[src/rtl/wave_param_meas.sv]
// Waveform parameter measurement: period, full-cycle count, span and peak/trough levels
// of an 8-bit sampled waveform, measured inside a gate window using hysteretic
// rising-crossing detection around mid-scale.
module wave_param_meas #(
  parameter int unsigned DW     = 8,
  parameter int unsigned CNT_W  = 32,
  parameter int unsigned NCYC_W = 16,
  parameter int unsigned MID    = 128,
  parameter int unsigned HYST   = 4
) (
  input  logic              clk,
  input  logic              rst_n,
  input  logic              gate,
  input  logic              valid,
  input  logic [DW-1:0]     wave_in,
  output logic              meas_done,
  output logic              meas_err,
  output logic              meas_ovf,
  output logic [CNT_W-1:0]  last_period,
  output logic [CNT_W-1:0]  span_cycles,
  output logic [NCYC_W-1:0] n_cycles,
  output logic [DW-1:0]     vmax,
  output logic [DW-1:0]     vmin,
  output logic [DW-1:0]     vpp
);

  localparam logic [DW-1:0] HiTh = DW'(MID + HYST);
  localparam logic [DW-1:0] LoTh = DW'(MID - HYST);

  typedef enum logic [1:0] {StIdle, StArm, StMeasure, StDone} state_e;

  state_e state_q, state_d;

  logic [DW-1:0]     s_q;
  logic              v_q;
  logic              gate_q, gate_prev_q;
  logic              pend_q;
  logic              armed_q;
  logic [DW-1:0]     max_q, min_q;
  logic              seen_q;
  logic [CNT_W-1:0]  span_q, prev_q, per_q;
  logic [NCYC_W-1:0] ncyc_q;
  logic              ovf_q;

  logic              gate_rise;
  logic              rise_x;
  logic              low_x;
  logic              err_now;
  logic [CNT_W-1:0]  span_inc;
  logic [NCYC_W-1:0] ncyc_inc;

  // Crossing detection, saturating increments and error condition
  always_comb begin
    gate_rise = gate_q & ~gate_prev_q;
    rise_x    = v_q & armed_q & (s_q >= HiTh);
    low_x     = v_q & (s_q <= LoTh);
    span_inc  = (&span_q) ? span_q : span_q + 1'b1;
    ncyc_inc  = (&ncyc_q) ? ncyc_q : ncyc_q + 1'b1;
    // Fewer than two crossings: never left ARM, or no full period counted yet
    err_now   = (state_q == StArm) || (ncyc_q == '0);
  end

  // Next-state logic
  always_comb begin
    state_d = state_q;
    unique case (state_q)
      StIdle:    if (gate_rise || pend_q) state_d = StArm;
      StArm: begin
        if (!gate_q)     state_d = StDone;
        else if (rise_x) state_d = StMeasure;
      end
      StMeasure: if (!gate_q) state_d = StDone;
      StDone:    state_d = StIdle;
      default:   state_d = StIdle;
    endcase
  end

  assign meas_done = (state_q == StDone);

  // State register
  always_ff @(posedge clk) begin
    if (!rst_n) state_q <= StIdle;
    else        state_q <= state_d;
  end

  // Input stage, gate edge latch, trackers, counters and result registers
  always_ff @(posedge clk) begin
    if (!rst_n) begin
      s_q         <= '0;
      v_q         <= 1'b0;
      // Gate history resets high so a gate held high through reset is not an edge
      gate_q      <= 1'b1;
      gate_prev_q <= 1'b1;
      pend_q      <= 1'b0;
      armed_q     <= 1'b0;
      max_q       <= '0;
      min_q       <= '1;
      seen_q      <= 1'b0;
      span_q      <= '0;
      prev_q      <= '0;
      per_q       <= '0;
      ncyc_q      <= '0;
      ovf_q       <= 1'b0;
      meas_err    <= 1'b0;
      meas_ovf    <= 1'b0;
      last_period <= '0;
      span_cycles <= '0;
      n_cycles    <= '0;
      vmax        <= '0;
      vmin        <= '0;
      vpp         <= '0;
    end else begin
      s_q         <= wave_in;
      v_q         <= valid;
      gate_q      <= gate;
      gate_prev_q <= gate_q;

      // An edge seen outside IDLE (e.g. during DONE) is held until IDLE takes it
      if (state_q == StIdle) pend_q <= 1'b0;
      else if (gate_rise)    pend_q <= 1'b1;

      unique case (state_q)
        StIdle: begin
          if (gate_rise || pend_q) begin
            armed_q <= 1'b0;
            max_q   <= '0;
            min_q   <= '1;
            seen_q  <= 1'b0;
            span_q  <= '0;
            prev_q  <= '0;
            per_q   <= '0;
            ncyc_q  <= '0;
            ovf_q   <= 1'b0;
          end
        end
        StArm, StMeasure: begin
          if (gate_q) begin
            if (v_q) begin
              seen_q <= 1'b1;
              if (s_q > max_q) max_q <= s_q;
              if (s_q < min_q) min_q <= s_q;
            end
            if (rise_x)     armed_q <= 1'b0;
            else if (low_x) armed_q <= 1'b1;

            if (state_q == StArm) begin
              if (rise_x) begin
                span_q <= '0;
                prev_q <= '0;
              end
            end else begin
              span_q <= span_inc;
              if (&span_q) ovf_q <= 1'b1;
              if (rise_x) begin
                per_q  <= span_inc - prev_q;
                prev_q <= span_inc;
                ncyc_q <= ncyc_inc;
              end
            end
          end else begin
            // Window closing: publish results, visible in the DONE cycle
            meas_err    <= err_now;
            meas_ovf    <= ovf_q;
            last_period <= err_now ? '0 : per_q;
            span_cycles <= err_now ? '0 : prev_q;
            n_cycles    <= err_now ? '0 : ncyc_q;
            vmax        <= seen_q ? max_q : '0;
            vmin        <= seen_q ? min_q : '0;
            vpp         <= seen_q ? (max_q - min_q) : '0;
          end
        end
        StDone: begin
        end
        default: begin
        end
      endcase
    end
  end

endmodule

[config.mk]
export PLATFORM = asap7
export DESIGN_NAME = wave_param_meas
export DESIGN_NICKNAME = d
export VERILOG_FILES = /design/src/rtl/wave_param_meas.sv
export SDC_FILE = /design/constraint.sdc
export NUM_CORES = 1
export LEC_CHECK = 0
export ABC_CLOCK_PERIOD_IN_PS = 1995
export BUFFER_PORTS_ARGS = -buffer_cell BUFx2_ASAP7_75t_R
export CAP_MARGIN = 40
export CORE_ASPECT_RATIO = 1.4
export CORE_UTILIZATION = 60
export CORNER = TC
export DETAILED_ROUTE_END_ITERATION = 7
export PLACE_DENSITY_LB_ADDON = 0.15
export SYNTH_ARGS = -nofsm -noshare
export SYNTH_HDL_FRONTEND = slang
export SYNTH_SLANG_ARGS = --single-unit
[constraint.sdc]
# times in ps, capacitances in fF
create_clock -name clk -period 1995 [get_ports clk]
set_input_delay 99.75 -clock clk [delete_from_list [all_inputs] [get_ports clk]]
set_output_delay 99.75 -clock clk [all_outputs]
set_load 1 [all_outputs]
[asap7_excerpts/config.mk]
# From asap7/config.mk (excerpt)
# A value set with ?= is a default, which the design's own settings replace.
export DONT_USE_CELLS          = *x1p*_ASAP7* *xp*_ASAP7*
export DONT_USE_CELLS          += SDF* ICG*
export MIN_ROUTING_LAYER       ?= M2
export MIN_CLK_ROUTING_LAYER   ?= M4
export MAX_ROUTING_LAYER       ?= M7
[asap7_excerpts/tech.lef]
# From asap7/lef/asap7_tech_1x_201209.lef (excerpt)
LAYER M1
  TYPE ROUTING ;
  DIRECTION VERTICAL ;
  PITCH 0.036 ;
  WIDTH 0.018 ;
END M1
LAYER M2
  TYPE ROUTING ;
  DIRECTION HORIZONTAL ;
  WIDTH 0.018 ;
  PITCH 0.045 0.036 ;
END M2
LAYER M3
  TYPE ROUTING ;
  DIRECTION VERTICAL ;
  PITCH 0.036 ;
  WIDTH 0.018 ;
END M3
LAYER M4
  TYPE ROUTING ;
  DIRECTION HORIZONTAL ;
  PITCH 0.048 ;
  WIDTH 0.024 ;
END M4
LAYER M5
  TYPE ROUTING ;
  DIRECTION VERTICAL ;
  PITCH 0.048 ;
  WIDTH 0.024 ;
END M5
LAYER M6
  TYPE ROUTING ;
  DIRECTION HORIZONTAL ;
  PITCH 0.064 ;
  WIDTH 0.032 ;
END M6
LAYER M7
  TYPE ROUTING ;
  DIRECTION VERTICAL ;
  PITCH 0.064 ;
  WIDTH 0.032 ;
  TYPE ROUTING ;
  DIRECTION VERTICAL ;
END M7
# From asap7/lef/asap7sc7p5t_28_R_1x_220121a.lef (excerpt)
SITE asap7sc7p5t
  CLASS CORE ;
  SIZE 0.054 BY 0.270 ;
END asap7sc7p5t
[asap7_excerpts/setRC.tcl]
# From asap7/setRC.tcl (excerpt)
# Resistance in kohm and capacitance in fF, per um of wire. Final timing uses extracted values instead.
set_layer_rc -layer M2 -resistance 4.62311E-02 -capacitance 1.84542E-01
set_layer_rc -layer M3 -resistance 3.63251E-02 -capacitance 1.53955E-01
set_layer_rc -layer M4 -resistance 2.03083E-02 -capacitance 1.89434E-01
set_layer_rc -layer M5 -resistance 1.93005E-02 -capacitance 1.71593E-01
set_layer_rc -layer M6 -resistance 1.18619E-02 -capacitance 1.76146E-01
set_layer_rc -layer M7 -resistance 1.25311E-02 -capacitance 1.47030E-01
set_wire_rc -signal -resistance 3.23151E-02 -capacitance 1.73323E-01
set_wire_rc -clock -resistance 5.13971E-02 -capacitance 1.44549E-01
[asap7_excerpts/cells.lib]
/* Excerpt of the cell library that the flow read, with its values unchanged. It holds, for a
   selection of cell families, the type with the most total area after synthesis of run 1. It also
   covers part of the worst setup path after synthesis of run 1. Some of that path's arcs have their
   delay table, in full. Of an arc's conditions, only those that set its delay on the path are kept.
   The other tables are samples, cut to their first index points. All files have the units and
   conditions of the first. Everything else is left out. */
/* asap7/lib/NLDM/asap7sc7p5t_OA_RVT_TT_nldm_211120.lib.gz */
library (asap7sc7p5t_OA_RVT_TT_nldm_211120) {
  delay_model : table_lookup;
  capacitive_load_unit (1,ff);
  leakage_power_unit : "1pW";
  time_unit : "1ps";
  voltage_unit : "1V";
  nom_temperature : 25;
  nom_voltage : 0.7;
  operating_conditions (PVT_0P7V_25C) {
    process : 1;
    temperature : 25;
    voltage : 0.7;
  }
  cell (OAI22x1_ASAP7_75t_R) {
    area : 0.1458;
    leakage_power () {
      value : 175.944;
    }
    pin (Y) {
      direction : output;
      function : "(!A1 * !A2) + (!B1 * !B2)";
    }
    pin (A1) {
      direction : input;
      capacitance : 1.07027;
    }
    pin (A2) {
      direction : input;
      capacitance : 1.2082;
    }
    pin (B1) {
      direction : input;
      capacitance : 0.978748;
    }
    pin (B2) {
      direction : input;
      capacitance : 1.12179;
    }
  }
}
/* asap7/lib/NLDM/asap7sc7p5t_SEQ_RVT_TT_nldm_220123.lib */
library (asap7sc7p5t_SEQ_RVT_TT_nldm_220123) {
  power_lut_template (passive_power_template_7x1) {
    variable_1 : input_transition_time;
  }
  cell (DFFHQNx1_ASAP7_75t_R) {
    area : 0.2916;
    leakage_power () {
      value : 229.737;
    }
    pin (QN) {
      direction : output;
      function : "IQN";
    }
    pin (CLK) {
      direction : input;
      capacitance : 0.474736;
      internal_power () {
        when : "(!D * !QN)";
        fall_power (passive_power_template_7x1) {
          index_1 ("5, 10");
          values ( \
            "0.573837, 0.570405" \
          );
        }
      }
    }
    pin (D) {
      direction : input;
      capacitance : 0.558822;
    }
    ff (IQN,IQNN) {
      clocked_on : "CLK";
      next_state : "!D";
    }
  }
}
/* asap7/lib/NLDM/asap7sc7p5t_SIMPLE_RVT_TT_nldm_211120.lib.gz */
library (asap7sc7p5t_SIMPLE_RVT_TT_nldm_211120) {
  lu_table_template (delay_template_7x7_x1) {
    variable_1 : input_net_transition;
    variable_2 : total_output_net_capacitance;
  }
  cell (AND2x2_ASAP7_75t_R) {
    area : 0.08748;
    leakage_power () {
      value : 149.786;
    }
    pin (Y) {
      direction : output;
      function : "(A * B)";
    }
    pin (A) {
      direction : input;
      capacitance : 0.483326;
    }
    pin (B) {
      direction : input;
      capacitance : 0.526322;
    }
  }
  cell (OR3x1_ASAP7_75t_R) {
    area : 0.08748;
    pin (Y) {
      direction : output;
      function : "(A) + (B) + (C)";
      timing () {
        related_pin : "C";
        timing_sense : positive_unate;
        timing_type : combinational;
        cell_rise (delay_template_7x7_x1) {
          index_1 ("5, 10, 20, 40, 80, 160, 320");
          index_2 ("0.72, 1.44, 2.88, 5.76, 11.52, 23.04, 46.08");
          values ( \
            "14.2553, 17.3658, 23.2396, 34.7111, 57.4736, 102.87, 193.593", \
            "16.0139, 19.159, 25.0419, 36.5235, 59.279, 104.677, 195.392", \
            "19.1532, 22.2542, 28.1275, 39.6234, 62.4006, 107.812, 198.546", \
            "23.645, 26.787, 32.7036, 44.2243, 67.0239, 112.446, 203.179", \
            "29.68, 32.863, 38.6719, 50.3791, 73.158, 118.585, 209.32", \
            "37.4762, 40.8174, 46.7366, 58.2082, 81.0515, 126.735, 217.438", \
            "46.9761, 50.6463, 56.7742, 68.2082, 91.0297, 136.649, 227.424" \
          );
        }
      }
    }
    pin (A) {
      direction : input;
      capacitance : 0.591509;
    }
    pin (B) {
      direction : input;
      capacitance : 0.553062;
    }
    pin (C) {
      direction : input;
      capacitance : 0.553348;
    }
  }
  cell (XNOR2x1_ASAP7_75t_R) {
    area : 0.17496;
    pin (Y) {
      direction : output;
      function : "(A * B) + (!A * !B)";
      timing () {
        related_pin : "B";
        timing_sense : negative_unate;
        timing_type : combinational;
        when : "!A";
        cell_rise (delay_template_7x7_x1) {
          index_1 ("5, 10, 20, 40, 80, 160, 320");
          index_2 ("0.72, 1.44, 2.88, 5.76, 11.52, 23.04, 46.08");
          values ( \
            "10.1242, 13.0372, 18.7106, 29.9087, 52.2029, 96.7051, 185.629", \
            "11.5028, 14.4283, 20.1253, 31.3396, 53.6465, 98.1679, 187.09", \
            "13.9732, 17.0987, 22.7931, 34.0636, 56.2864, 100.843, 189.782", \
            "17.5456, 21.2578, 27.8276, 39.3566, 61.7714, 106.308, 195.071", \
            "22.6463, 27.2954, 35.4204, 49.0913, 72.5696, 117.026, 205.935", \
            "29.7782, 35.7739, 46.3517, 62.8965, 91.4017, 138.868, 228.032", \
            "40.2889, 48.3615, 61.8133, 83.3648, 118.986, 176.064, 270.828" \
          );
        }
      }
    }
    pin (A) {
      direction : input;
      capacitance : 1.51956;
    }
    pin (B) {
      direction : input;
      capacitance : 1.51635;
    }
  }
  cell (XNOR2x2_ASAP7_75t_R) {
    area : 0.16038;
    leakage_power () {
      value : 236.537;
    }
    pin (Y) {
      direction : output;
      function : "(A * B) + (!A * !B)";
    }
    pin (A) {
      direction : input;
      capacitance : 0.972655;
    }
    pin (B) {
      direction : input;
      capacitance : 0.940348;
    }
  }
}
# Cells and area after synthesis of run 1, for the excerpt's cell types
# cell_type count area_um2
set synth_cell_usage {}
lappend synth_cell_usage {DFFHQNx1 251 73.192}
lappend synth_cell_usage {OAI22x1 150 21.870}
lappend synth_cell_usage {AND2x2 189 16.534}
lappend synth_cell_usage {XNOR2x2 58 9.302}
lappend synth_cell_usage {OR3x1 68 5.949}
lappend synth_cell_usage {XNOR2x1 9 1.575}
lappend synth_cell_usage {{types not in the excerpt (40)} 968 91.577}
lappend synth_cell_usage {total 1693 219.998}

# Worst setup path after synthesis of run 1, arc by arc
# No wires, ideal clock.
dict set report synth_path_start {
  path_type {reg-to-reg}
  launch_clk_at_ps 0.0
}
# cell_type pins edge_in_out input_transition_ps load_fF arc_delay_ps
set synth_arcs {}
lappend synth_arcs {DFFHQNx1 {CLK to QN} {rise to fall} 0.0 4.48 64.1}
lappend synth_arcs {OR4x1 {C to Y} {fall to fall} 45.1 3.02 54.9}
lappend synth_arcs {NOR3x1 {B to Y} {fall to rise} 29.9 4.84 34.3}
lappend synth_arcs {AND3x1 {C to Y} {rise to rise} 52.7 0.63 29.9}
lappend synth_arcs {BUFx3 {A to Y} {rise to rise} 12.8 7.94 27.6}
lappend synth_arcs {BUFx3 {A to Y} {rise to rise} 27.3 7.15 30.8}
lappend synth_arcs {BUFx3 {A to Y} {rise to rise} 25.3 7.42 30.6}
lappend synth_arcs {BUFx2 {A to Y} {rise to rise} 26.0 7.53 36.8}
lappend synth_arcs {OR3x1 {C to Y} {rise to rise} 36.7 1.49 26.3}
lappend synth_arcs {FAx1 {CI to CON} {rise to fall} 17.0 3.26 32.9}
lappend synth_arcs {OA21x2 {B to Y} {fall to fall} 57.4 0.49 29.9}
lappend synth_arcs {OA31x2 {B1 to Y} {fall to fall} 9.0 0.55 25.3}
lappend synth_arcs {OR4x1 {B to Y} {fall to fall} 10.3 0.86 36.2}
lappend synth_arcs {AO22x1 {B1 to Y} {fall to fall} 15.1 1.60 31.7}
lappend synth_arcs {AND2x2 {A to Y} {fall to fall} 17.0 1.53 24.5}
lappend synth_arcs {OA21x2 {A1 to Y} {fall to fall} 10.3 3.05 29.0}
lappend synth_arcs {OR4x1 {B to Y} {fall to fall} 16.7 0.39 34.9}
lappend synth_arcs {OA211x2 {B to Y} {fall to fall} 11.7 1.52 37.6}
lappend synth_arcs {XNOR2x1 {B to Y} {fall to rise} 15.9 0.40 11.6}
lappend synth_arcs {AO32x1 {B2 to Y} {rise to rise} 14.8 0.56 24.0}
dict set report synth_path_end {
  arrival_ps 653.0
  required_ps 1974.5
  setup_slack_ps 1321.5
}

==> qor.yml, run 1 <==
path_delay_family: "simple AND/OR/NAND/NOR gates"
synthTopCellsByArea: "DFFHQNx1 33%, OAI22x1 9.9%, AND2x2 7.5%, OA21x2 4.3%, XNOR2x2 4.2%"
ys_types: 46
synth_area_per_cell_um2: 0.1299
cts-hold-fix-buffers: 0
critical_path_required_ps: 2069
vdd_drop_max_mv: 1.297
ant_nets: 0
hold_viol_final: 0
skew_ps: 8.735
synth_most_common_cell: "DFFHQNx1"
syn_inst: 1693
final_nets: 1723
finalCritPeriodShare_pct: 45.45
critPathArrivalTime_ps: 980
yosysTopAreaCellShare_pct: 33.27
status: "finished, final reports clean"
core-area_um2: 361.8
fin_area_um2: 230.1
cts.sinks: 251
drtIter0Drc: 420
startpoint: "span_q[0]$_SDFFE_PN0P_"
grt_max_degree: 101
initial_utilization_pct: 60.80
synthTopCellsByCount: "251 x DFFHQNx1, 199 x INVx1, 189 x AND2x2"
p_leak_nw: 242.3
drt_first_pass_iters: 4
min_from: "wave_in[3]"
worst_setup_hold_path_clk_slew_ps: 18
cts_buffers: 14
cts_max_level: 1
post_drt_via_cell_ratio: 8.056
postCtsSetupRepairBufs: 0
setup_viol: 0
routed_wl_um: 4496
synth_nets: 1712
io_buffers: 118
synthFlopType: "DFFHQNx1"
cts_tree: "done"
die_height_um: 24.66
worst_pin_slew_ps: 224.5
cap_violations: 0
placed_cell_area_um2: 224.0
io_pins: 119
die_width_um: 18.18
cp-end-kind: "flop"
overflow: 0
power_density_mw_per_mm2: 1421
fin_setup_tns_ps: 0
path_cells: "OR4x1 -> OR3x1 -> OR3x1 -> AND2x2 -> INVx1 -> FAx1 -> OA21x2 -> OA31x2 -> OR4x1 -> AO22x1 -> AND2x2 -> OA21x2 -> OR4x1 -> OA211x2 -> XNOR2x1 -> AO32x1"
synth-seq-cells: 251
grt_pass1_vias: 13600
grt_first_pass_wirelength_um: 7003
fin_crit_ps: 906.7
n_antenna_cell: 0
avgRoutedWirePerCell_um: 2.394
syn-cell-area_um2: 220.0
clockRootBuffer: "BUFx8"
path_buf_inv: 1
fillers: 1921
ctsResizeCount: 0
rsz0062_at_grt: "false"
dp_hpwl_um: 3336
drc: 0
area_growth_pct: 4.586
dieArea_um2: 448.3
yosysWarnings: 1
crit_type: "flop to flop"
cpMaxStageDelayCell: "OR3x1"
slew_headroom_pct: 29.83
timing.rr.start: "span_q[0]$_SDFFE_PN0P_"
grtUsageTotal_pct: 11.80
clk_latency_ps: 84
min_path_type: "primary input to flop"
yosysTopAreaCell: "DFFHQNx1"
clockBufferDepth: 3
yosysSeqAreaShare_pct: 33.27
num_rows: 83
final_max_slew_viol_count: 0
critPathMaxFanout: 27
fmax_mhz: 1103
gp_congestion: 0.5608
cp-start-kind: "flop"
vias: 15130
drive_gt1_share_pct: 35.40
timing.critical_path.mode_cell: "OR4x1"
slowest_delay_ps: 128
async_flop_share_pct: 0
sequential cells by signal (all words and copies together), names as in the netlist, 2 cells and up:
signal / count
last_period: 32
per_q: 32
prev_q: 32
span_cycles: 32
span_q: 32
n_cycles: 16
ncyc_q: 16
max_q: 8
min_q: 8
s_q: 8
vmax: 8
vmin: 8
vpp: 8
state_q: 2
layer usage:
layer  vias up  share of wire (%)  GRT usage (%)  wire (um)
M7           -                  0              0          0
M6           0                  0              0          0
M5           0                2.3          2.093        104
M4          96                8.2          1.693        370
M3         776                 54          26.19       2410
M2        8379                 36          26.84       1611
M1        5879                  -              -          -
cells in the final DEF (no fill, tap or decap), types with 20 or more instances in the layout:
master	instances
DFFHQNx1	251
INVx1	198
AND2x2	189
OAI22x1	150
BUFx2	118
OA21x2	93
OR3x1	68
NOR2x1	67
XNOR2x2	58
NAND2x1	53
AO21x1	44
AND3x1	40
OR4x1	37
AO32x1	26
OAI21x1	25
OA211x2	25
AOI21x1	22
AND4x1	22
OR2x2	21
AO22x1	20
final timing paths:
check                           slack, ps                      to  cells after the start
worst max-delay path                 1088  per_q[26]$_SDFFE_PN0P_                     16
worst min-delay path                   34       s_q[3]$_SDFF_PN0_                      2
worst max register to register       1088  per_q[26]$_SDFFE_PN0P_                     16
worst min register to register         54    armed_q$_SDFFE_PN0P_                      1
final cells by class:
| type | instances | area [um^2] | area share (%) |
|---|---|---|---|
| multi-input combinational | 1112 | 127.8 | 55.54 |
| sequential | 251 | 73.19 | 31.81 |
| timing repair buffer | 126 | 9.506 | 4.132 |
| inverter | 199 | 8.719 | 3.789 |
| clock buffer | 22 | 5.876 | 2.554 |
| tap | 166 | 4.841 | 2.104 |
| clock inverter | 2 | 0.1750 | 0.07604 |
where the power goes:
part           leakage (nW)  internal (mW)  switching, mW
Combinational           178         0.0149         0.0375
Clock                  9.28         0.0623         0.0517
Sequential             54.9          0.154        0.00598
per-stage QoR:
step | power (mW) | hold slack (ps) | util, % | cells | setup slack, ps
after floorplan | 0.2134 | 51.07 | - | 1693 | 1322
after global placement | 0.2182 | 52.30 | 61.92 | 1854 | 1121
after detailed placement | 0.2184 | 54.09 | 61.92 | 1854 | 1114
after CTS | 0.3283 | 32.92 | 63.59 | 1878 | 1104
after global routing | 0.3341 | 29.76 | 63.59 | 1878 | 1072
final | 0.3269 | 33.85 | 63.59 | 1878 | 1088
cell families after synthesis:
logic type      synth area share [%]
compound gates                 27.96
xor+xnor                       6.110
fa+ha+maj                      1.723
buf+inv                        8.649
flops                          33.27
simple gates                   22.29
No activity file was read; power rests on OpenSTA's default activity.
==> run 2, diff against run 1 <==
ABC_CLOCK_PERIOD_IN_PS = 830   (was 1995)
CORE_UTILIZATION = 55   (was 60)
clock period = 830 ps   (was 1995 ps; I/O delays follow)
==> run 2 against run 1 <==
  * Flip-flop and latch count did not move
  * Total power rose by 140%
  * Largest cell class unchanged
  * Critical path type unchanged
  * Worst hold slack got worse by 22 ps
  * Non-clock buffer count rose by 25
  * Utilization fell by 5.0 points
  * Clock-buffer cell count fell by 1
  * Final cell count rose by 1.7%
==> qor.yml, run 2 (same netlist as run 1, synthesis figures left out) <==
path_buf_inv: 1  # unchanged
p_sw_mw: 0.2282  # +140%
holdPathStages: 4  # +2
setup_viol: 0  # unchanged
grtUsageTotal_pct: 11.17  # -0.63 points
drtIter0Drc: 393  # -6.4%
num_rows: 87  # +4.8%
die_height_um: 25.66  # +4.1%
final_util_pct: 58.56  # -5.0 points
final_max_slew_viol_count: 0  # unchanged
cap_violations: 0  # unchanged
clk_latency_ps: 85  # about the same
drive_gt1_share_pct: 36.25  # +0.86 points
fin_setup_tns_ps: 0  # unchanged
holdWs_ps: 11.68  # -22.17 ps
initial_utilization_pct: 55.59  # -5.2 points
finalCritPeriodShare_pct: 83.09  # +38 points
cts-hold-fix-buffers: 20  # +20
slowest_delay_ps: 85  # -43 ps
rrSetupSlack_ps: 140  # -948 ps
cp-end-kind: "flop"
vias: 15180  # +0.31%
whs_endpoint: "s_q[6]$_SDFF_PN0_"
worst_pin_slew_ps: 253.7  # +29.20 ps
clockBufferDepth: 3  # unchanged
cpMaxStageDelayCell: "DFFHQNx1"
final_common_cell: "DFFHQNx1"
critPathArrivalTime_ps: 763  # -217 ps
crit_type: "flop to flop"
fmax_mhz: 1450  # +31%
final_cell_mix: "251 x DFFHQNx1, 198 x INVx1, 189 x AND2x2"
startpoint: "span_q[13]$_SDFFE_PN0P_"
clockRootBuffer: "BUFx8"
grt_max_degree: 121  # +20%
ant_nets: 0  # unchanged
dp_hpwl_um: 3422  # +2.6%
critical_path_required_ps: 903  # -1165 ps
min_path_type: "primary input to flop"
p_seq_share_pct: 49.9  # +0.9 points
slew_headroom_pct: 20.71  # -9.1 points
power_density_mw_per_mm2: 3338  # +130%
p_leak_nw: 243.5  # +0.51%
core-area_um2: 395.8  # +9.4%
path_delay_family: "simple AND/OR/NAND/NOR gates"
timing.rr.start: "span_q[13]$_SDFFE_PN0P_"
grt_pass1_vias: 13840  # +1.8%
fin_crit_ps: 689.6  # -217.1 ps
skew_ps: 8.897  # +0.1619 ps
sw_frac_of_total_pct: 29.50  # +0.37 points
final_nets: 1749  # +1.5%
cts.sinks: 251  # unchanged
drc: 0  # unchanged
n_antenna_cell: 0  # unchanged
critPathMaxFanout: 12  # -56%
area_growth_pct: 5.348
dieArea_um2: 485.1  # +8.2%
cp-start-kind: "flop"
cts_max_level: 1  # unchanged
postCtsSetupRepairBufs: 0  # unchanged
power.internal_mw: 0.5451  # +140%
cts_buffers: 15  # +1
hold_viol_final: 0  # unchanged
path_cells: "OR3x1 -> OR3x1 -> OR3x1 -> AND2x2 -> INVx1 -> FAx1 -> OA21x2 -> OA31x2 -> OR4x1 -> AO22x1 -> AND2x2 -> OA21x2 -> OR4x1 -> OA211x2 -> XNOR2x1 -> AO32x1"
vdd_drop_max_mv: 1.880  # +45%
combPwrFrac_pct: 16.6  # +0.5 points
die_width_um: 18.90  # +4.0%
drt_first_pass_iters: 4  # unchanged
cts_tree: "done"
routed_wl_um: 4615  # +2.6%
grt_first_pass_wirelength_um: 7179  # +2.5%
avgRoutedWirePerCell_um: 2.417  # +0.98%
gp_congestion: 0.5678  # +1.2%
status: "finished, final reports clean"
ctsResizeCount: 0  # unchanged
clkPwrFrac_pct: 33.6  # -1.3 points
r2r_cells: 16  # unchanged
r2r-end: "per_q[26]$_SDFFE_PN0P_"
min_from: "wave_in[6]"
post_drt_via_cell_ratio: 7.950  # -1.3%
io_buffers: 118  # unchanged
io_pins: 119  # unchanged
rsz0062_at_grt: "false"
timing.critical_path.mode_cell: "OR3x1"
worst_setup_hold_path_clk_slew_ps: 17  # about the same
overflow: 0  # unchanged
run 2: cell count changes in the layout (fill, tap and decap cells not counted), sizes merged:
cell	before	now
BUF	148	172
INV	201	199
CKINVDC	0	1
run 2: worst max path at each step:
stage	to	depth (start not counted)
after floorplan	per_q[26]$_SDFFE_PN0P_	19
after global placement	per_q[26]$_SDFFE_PN0P_	16
after detailed placement	per_q[26]$_SDFFE_PN0P_	16
after CTS	per_q[26]$_SDFFE_PN0P_	16
after global routing	per_q[26]$_SDFFE_PN0P_	16
final	per_q[26]$_SDFFE_PN0P_	16
run 2: layer usage:
| metal | vias to the layer above | track usage, % | wire length (um) |
|---|---|---|---|
| M1 | 5926 | - | - |
| M2 | 8465 | 24.63 | 1702 |
| M3 | 697 | 25.78 | 2529 |
| M4 | 89 | 1.406 | 308 |
| M5 | 0 | 1.621 | 75 |
| M6 | 0 | 0 | 0 |
| M7 | - | 0 | 0 |
run 2: area by class of cell:
class / instances / area [um^2]
tap: 174 / 5.074
timing repair buffer: 151 / 11.28
clock buffer: 21 / 5.395
fill: 2133 / 164.0
sequential: 251 / 73.19
multi-input combinational: 1112 / 127.8
inverter: 199 / 8.719
clock inverter: 1 / 0.3208
run 2: worst register-to-register path, stage by stage (launching register included):
cell,delay (ps)
DFFHQNx1,85
OR3x1,64
OR3x1,80
OR3x1,49
AND2x2,25
INVx1,18
FAx1,40
OA21x2,32
OA31x2,26
OR4x1,38
AO22x1,36
AND2x2,28
OA21x2,32
OR4x1,38
OA211x2,38
XNOR2x1,21
AO32x1,30
run 2: per-stage QoR:
| step | worst slack, ps | area, um^2 | total power, mW | instances |
|---|---|---|---|---|
| final | 140.4 | 231.8 | 0.7736 | 1909 |
| after floorplan | 156.5 | 220.0 | 0.5126 | 1693 |
| after detailed placement | 157.2 | 224.6 | 0.5245 | 1867 |
| after global routing | 120.9 | 231.8 | 0.7920 | 1909 |
| after global placement | 164.7 | 224.6 | 0.5241 | 1867 |
| after CTS | 149.0 | 231.8 | 0.7781 | 1909 |
run 2: power by group through the flow:
stage               Clock (mW)  Sequential, mW  Combinational [mW]
floorplan                    0           0.390               0.123
global placement             0           0.398               0.126
detailed placement           0           0.398               0.126
CTS                      0.263           0.386               0.128
global route             0.273           0.386               0.134
finish                   0.260           0.386               0.128
==> run 3, diff against run 2 <==
ABC_CLOCK_PERIOD_IN_PS = 646   (was 830)
CORE_UTILIZATION = 60   (was 55)
clock period = 646 ps   (was 830 ps; I/O delays follow)
==> run 3 against run 2 <==
  * Clock power rose by 19%
  * Cell area rose by 0.79%
  * Non-clock buffer count rose by 24
  * Die area fell by 7.6%
  * Wire length fell by 2.0%
  * Sequential power rose by 28%
  * Maximum frequency rose by 10%
  * Critical path type unchanged
  * Utilization rose by 6.0 points
  * Register-to-register slack got worse by 120 ps
  * Largest cell class unchanged
==> qor.yml, run 3 (same netlist as run 1, synthesis figures left out) <==
slew_headroom_pct: 26.86  # +6.2 points
skew_ps: 11.27  # +2.369 ps
post_drt_via_cell_ratio: 7.921  # -0.37%
p_seq_share_pct: 50.8  # +0.9 points
placed_cell_area_um2: 226.5  # +0.86%
clkPwrFrac_pct: 31.9  # -1.7 points
dp_cells: 1875  # +0.43%
fin_area_um2: 233.6  # +0.79%
grt_max_degree: 142  # +17%
dieArea_um2: 448.3  # -7.6%
startpoint: "span_q[2]$_SDFFE_PN0P_"
sw_frac_of_total_pct: 29.98  # +0.48 points
critical_path_required_ps: 720  # -183 ps
fillers: 1925  # -9.8%
setup_viol: 0  # unchanged
grt_first_pass_wirelength_um: 7033  # -2.0%
num_rows: 83  # -4.6%
clockBufferDepth: 3  # unchanged
fin_crit_ps: 624.1  # -65.46 ps
multiInputGateArea_um2: 127.8  # unchanged
fmax_mhz: 1602  # +10%
combPwrFrac_pct: 17.3  # +0.7 points
setup_ws_ps: 21.85  # -118.5 ps
avgRoutedWirePerCell_um: 2.349  # -2.8%
gp_congestion: 0.5685  # +0.12%
die_height_um: 24.66  # -3.9%
drive_gt1_share_pct: 37.18  # +0.93 points
core-area_um2: 361.8  # -8.6%
worst_pin_slew_ps: 234.1  # -19.69 ps
p_sw_mw: 0.2917  # +28%
min_from: "gate"
n_antenna_cell: 0  # unchanged
power_density_mw_per_mm2: 4166  # +25%
area_growth_pct: 6.183
final_util_pct: 64.56  # +6.0 points
drtIter0Drc: 378  # -3.8%
routed_wl_um: 4522  # -2.0%
drc: 0  # unchanged
overflow: 0  # unchanged
clk_latency_ps: 87  # +2 ps
status: "finished, final reports clean"
clockRootBuffer: "BUFx8"
worst_setup_hold_path_clk_slew_ps: 19  # +2 ps
fin_setup_tns_ps: 0  # unchanged
cts_max_level: 1  # unchanged
initial_utilization_pct: 60.80  # +5.2 points
vias: 15250  # +0.47%
post-place-ws_ps: 36.86  # -120.4 ps
vdd_drop_max_mv: 3.960  # +110%
grt_pass1_vias: 13860  # +0.20%
final_common_cell: "DFFHQNx1"
dp_hpwl_um: 3379  # -1.3%
die_width_um: 18.18  # -3.8%
finalCritPeriodShare_pct: 96.62  # +14 points
drt_first_pass_iters: 5  # +1
timing.rr.start: "span_q[2]$_SDFFE_PN0P_"
grtUsageTotal_pct: 11.82  # +0.65 points
cts_buffers: 14  # -1
rsz0062_at_grt: "false"
seq_area_um2: 73.19  # unchanged
cts.sinks: 251  # unchanged
min_path_type: "primary input to flop"
critPathArrivalTime_ps: 698  # -65 ps
critPathMaxFanout: 9  # -3
io_pins: 119  # unchanged
ant_nets: 0  # unchanged
final_nets: 1772  # +1.3%
final_cells: 1925  # +0.84%
cp-end-kind: "flop"
power.internal_mw: 0.6812  # +25%
final_max_slew_viol_count: 0  # unchanged
cp-start-kind: "flop"
hold_viol_final: 0  # unchanged
final_cell_mix: "251 x DFFHQNx1, 197 x INVx1, 189 x AND2x2"
cap_violations: 0  # unchanged
p_leak_nw: 249.0  # +2.3%
crit_type: "flop to flop"
cts_tree: "done"
io_buffers: 118  # unchanged
run 3: cell types whose count changed in the layout (fill, tap and decap cells not counted), sizes merged:
| cell | before | now |
|---|---|---|
| BUF | 172 | 193 |
| CKINVDC | 1 | 0 |
| INV | 199 | 203 |
run 3: metal layers:
| metal | track usage [%] | wire length, um |
|---|---|---|
| M5 | 2.013 | 97 |
| M6 | 0 | 0 |
| M2 | 26.46 | 1629 |
| M4 | 1.640 | 374 |
| M7 | 0 | 0 |
| M3 | 26.68 | 2421 |
run 3: worst paths after layout:
kind              slack [ps]  cells past startpoint                      to
setup / recovery          22                     16  per_q[26]$_SDFFE_PN0P_
hold / removal             5                      4       gate_q$_SDFF_PN1_
setup reg to reg          22                     16  per_q[26]$_SDFFE_PN0P_
hold reg to reg           56                      1    armed_q$_SDFFE_PN0P_
run 3: stage by stage:
step / power [mW] / hold WS (ps)
CTS: 0.9768 / 0.006516
global placement: 0.6725 / 52.31
floorplan: 0.6586 / 38.35
finish: 0.9731 / 4.768
detailed placement: 0.6758 / 54.11
global route: 0.9949 / 0.2457
run 3: critical path: stages, from the launching register on:
cell and delay, ps:
DFFHQNx1 72, OR4x1 74, OR3x1 44, OR3x1 32, AND2x2 27, INVx2 11
FAx1 35, OA21x2 32, OA31x2 26, OR4x1 38, AO22x1 35, AND2x2 27
OA21x2 32, OR4x1 37, OA211x2 38, XNOR2x1 21, AO32x1 30
run 3: power by group through the flow:
stage                     sequential [mW]  combinational (mW)  clock, mW
final                               0.494               0.168      0.310
after global routing                0.494               0.176      0.326
after CTS                           0.495               0.168      0.314
after detailed placement            0.511               0.165          0
after global placement              0.511               0.162          0
after floorplan                     0.501               0.158          0
run 3: repair_timing:
| item | CTS | global route |
|---|---|---|
| gates resized for setup | 0 | 0 |
| endpoints found under the setup margin | 0 | 0 |
| endpoints found under the hold margin | 10 | 3 |
| setup buffers | 0 | 0 |
| hold buffers | 25 | 3 |
run 3: final cells by class:
cell class	instances	share of cell area (%)
Clock buffer	18	2.003
Clock inverter	4	0.1498
Inverter	199	3.739
Multi-Input combinational cell	1112	54.70
Sequential cell	251	31.33
Tap cell	166	2.072
Timing Repair Buffer	175	6.004
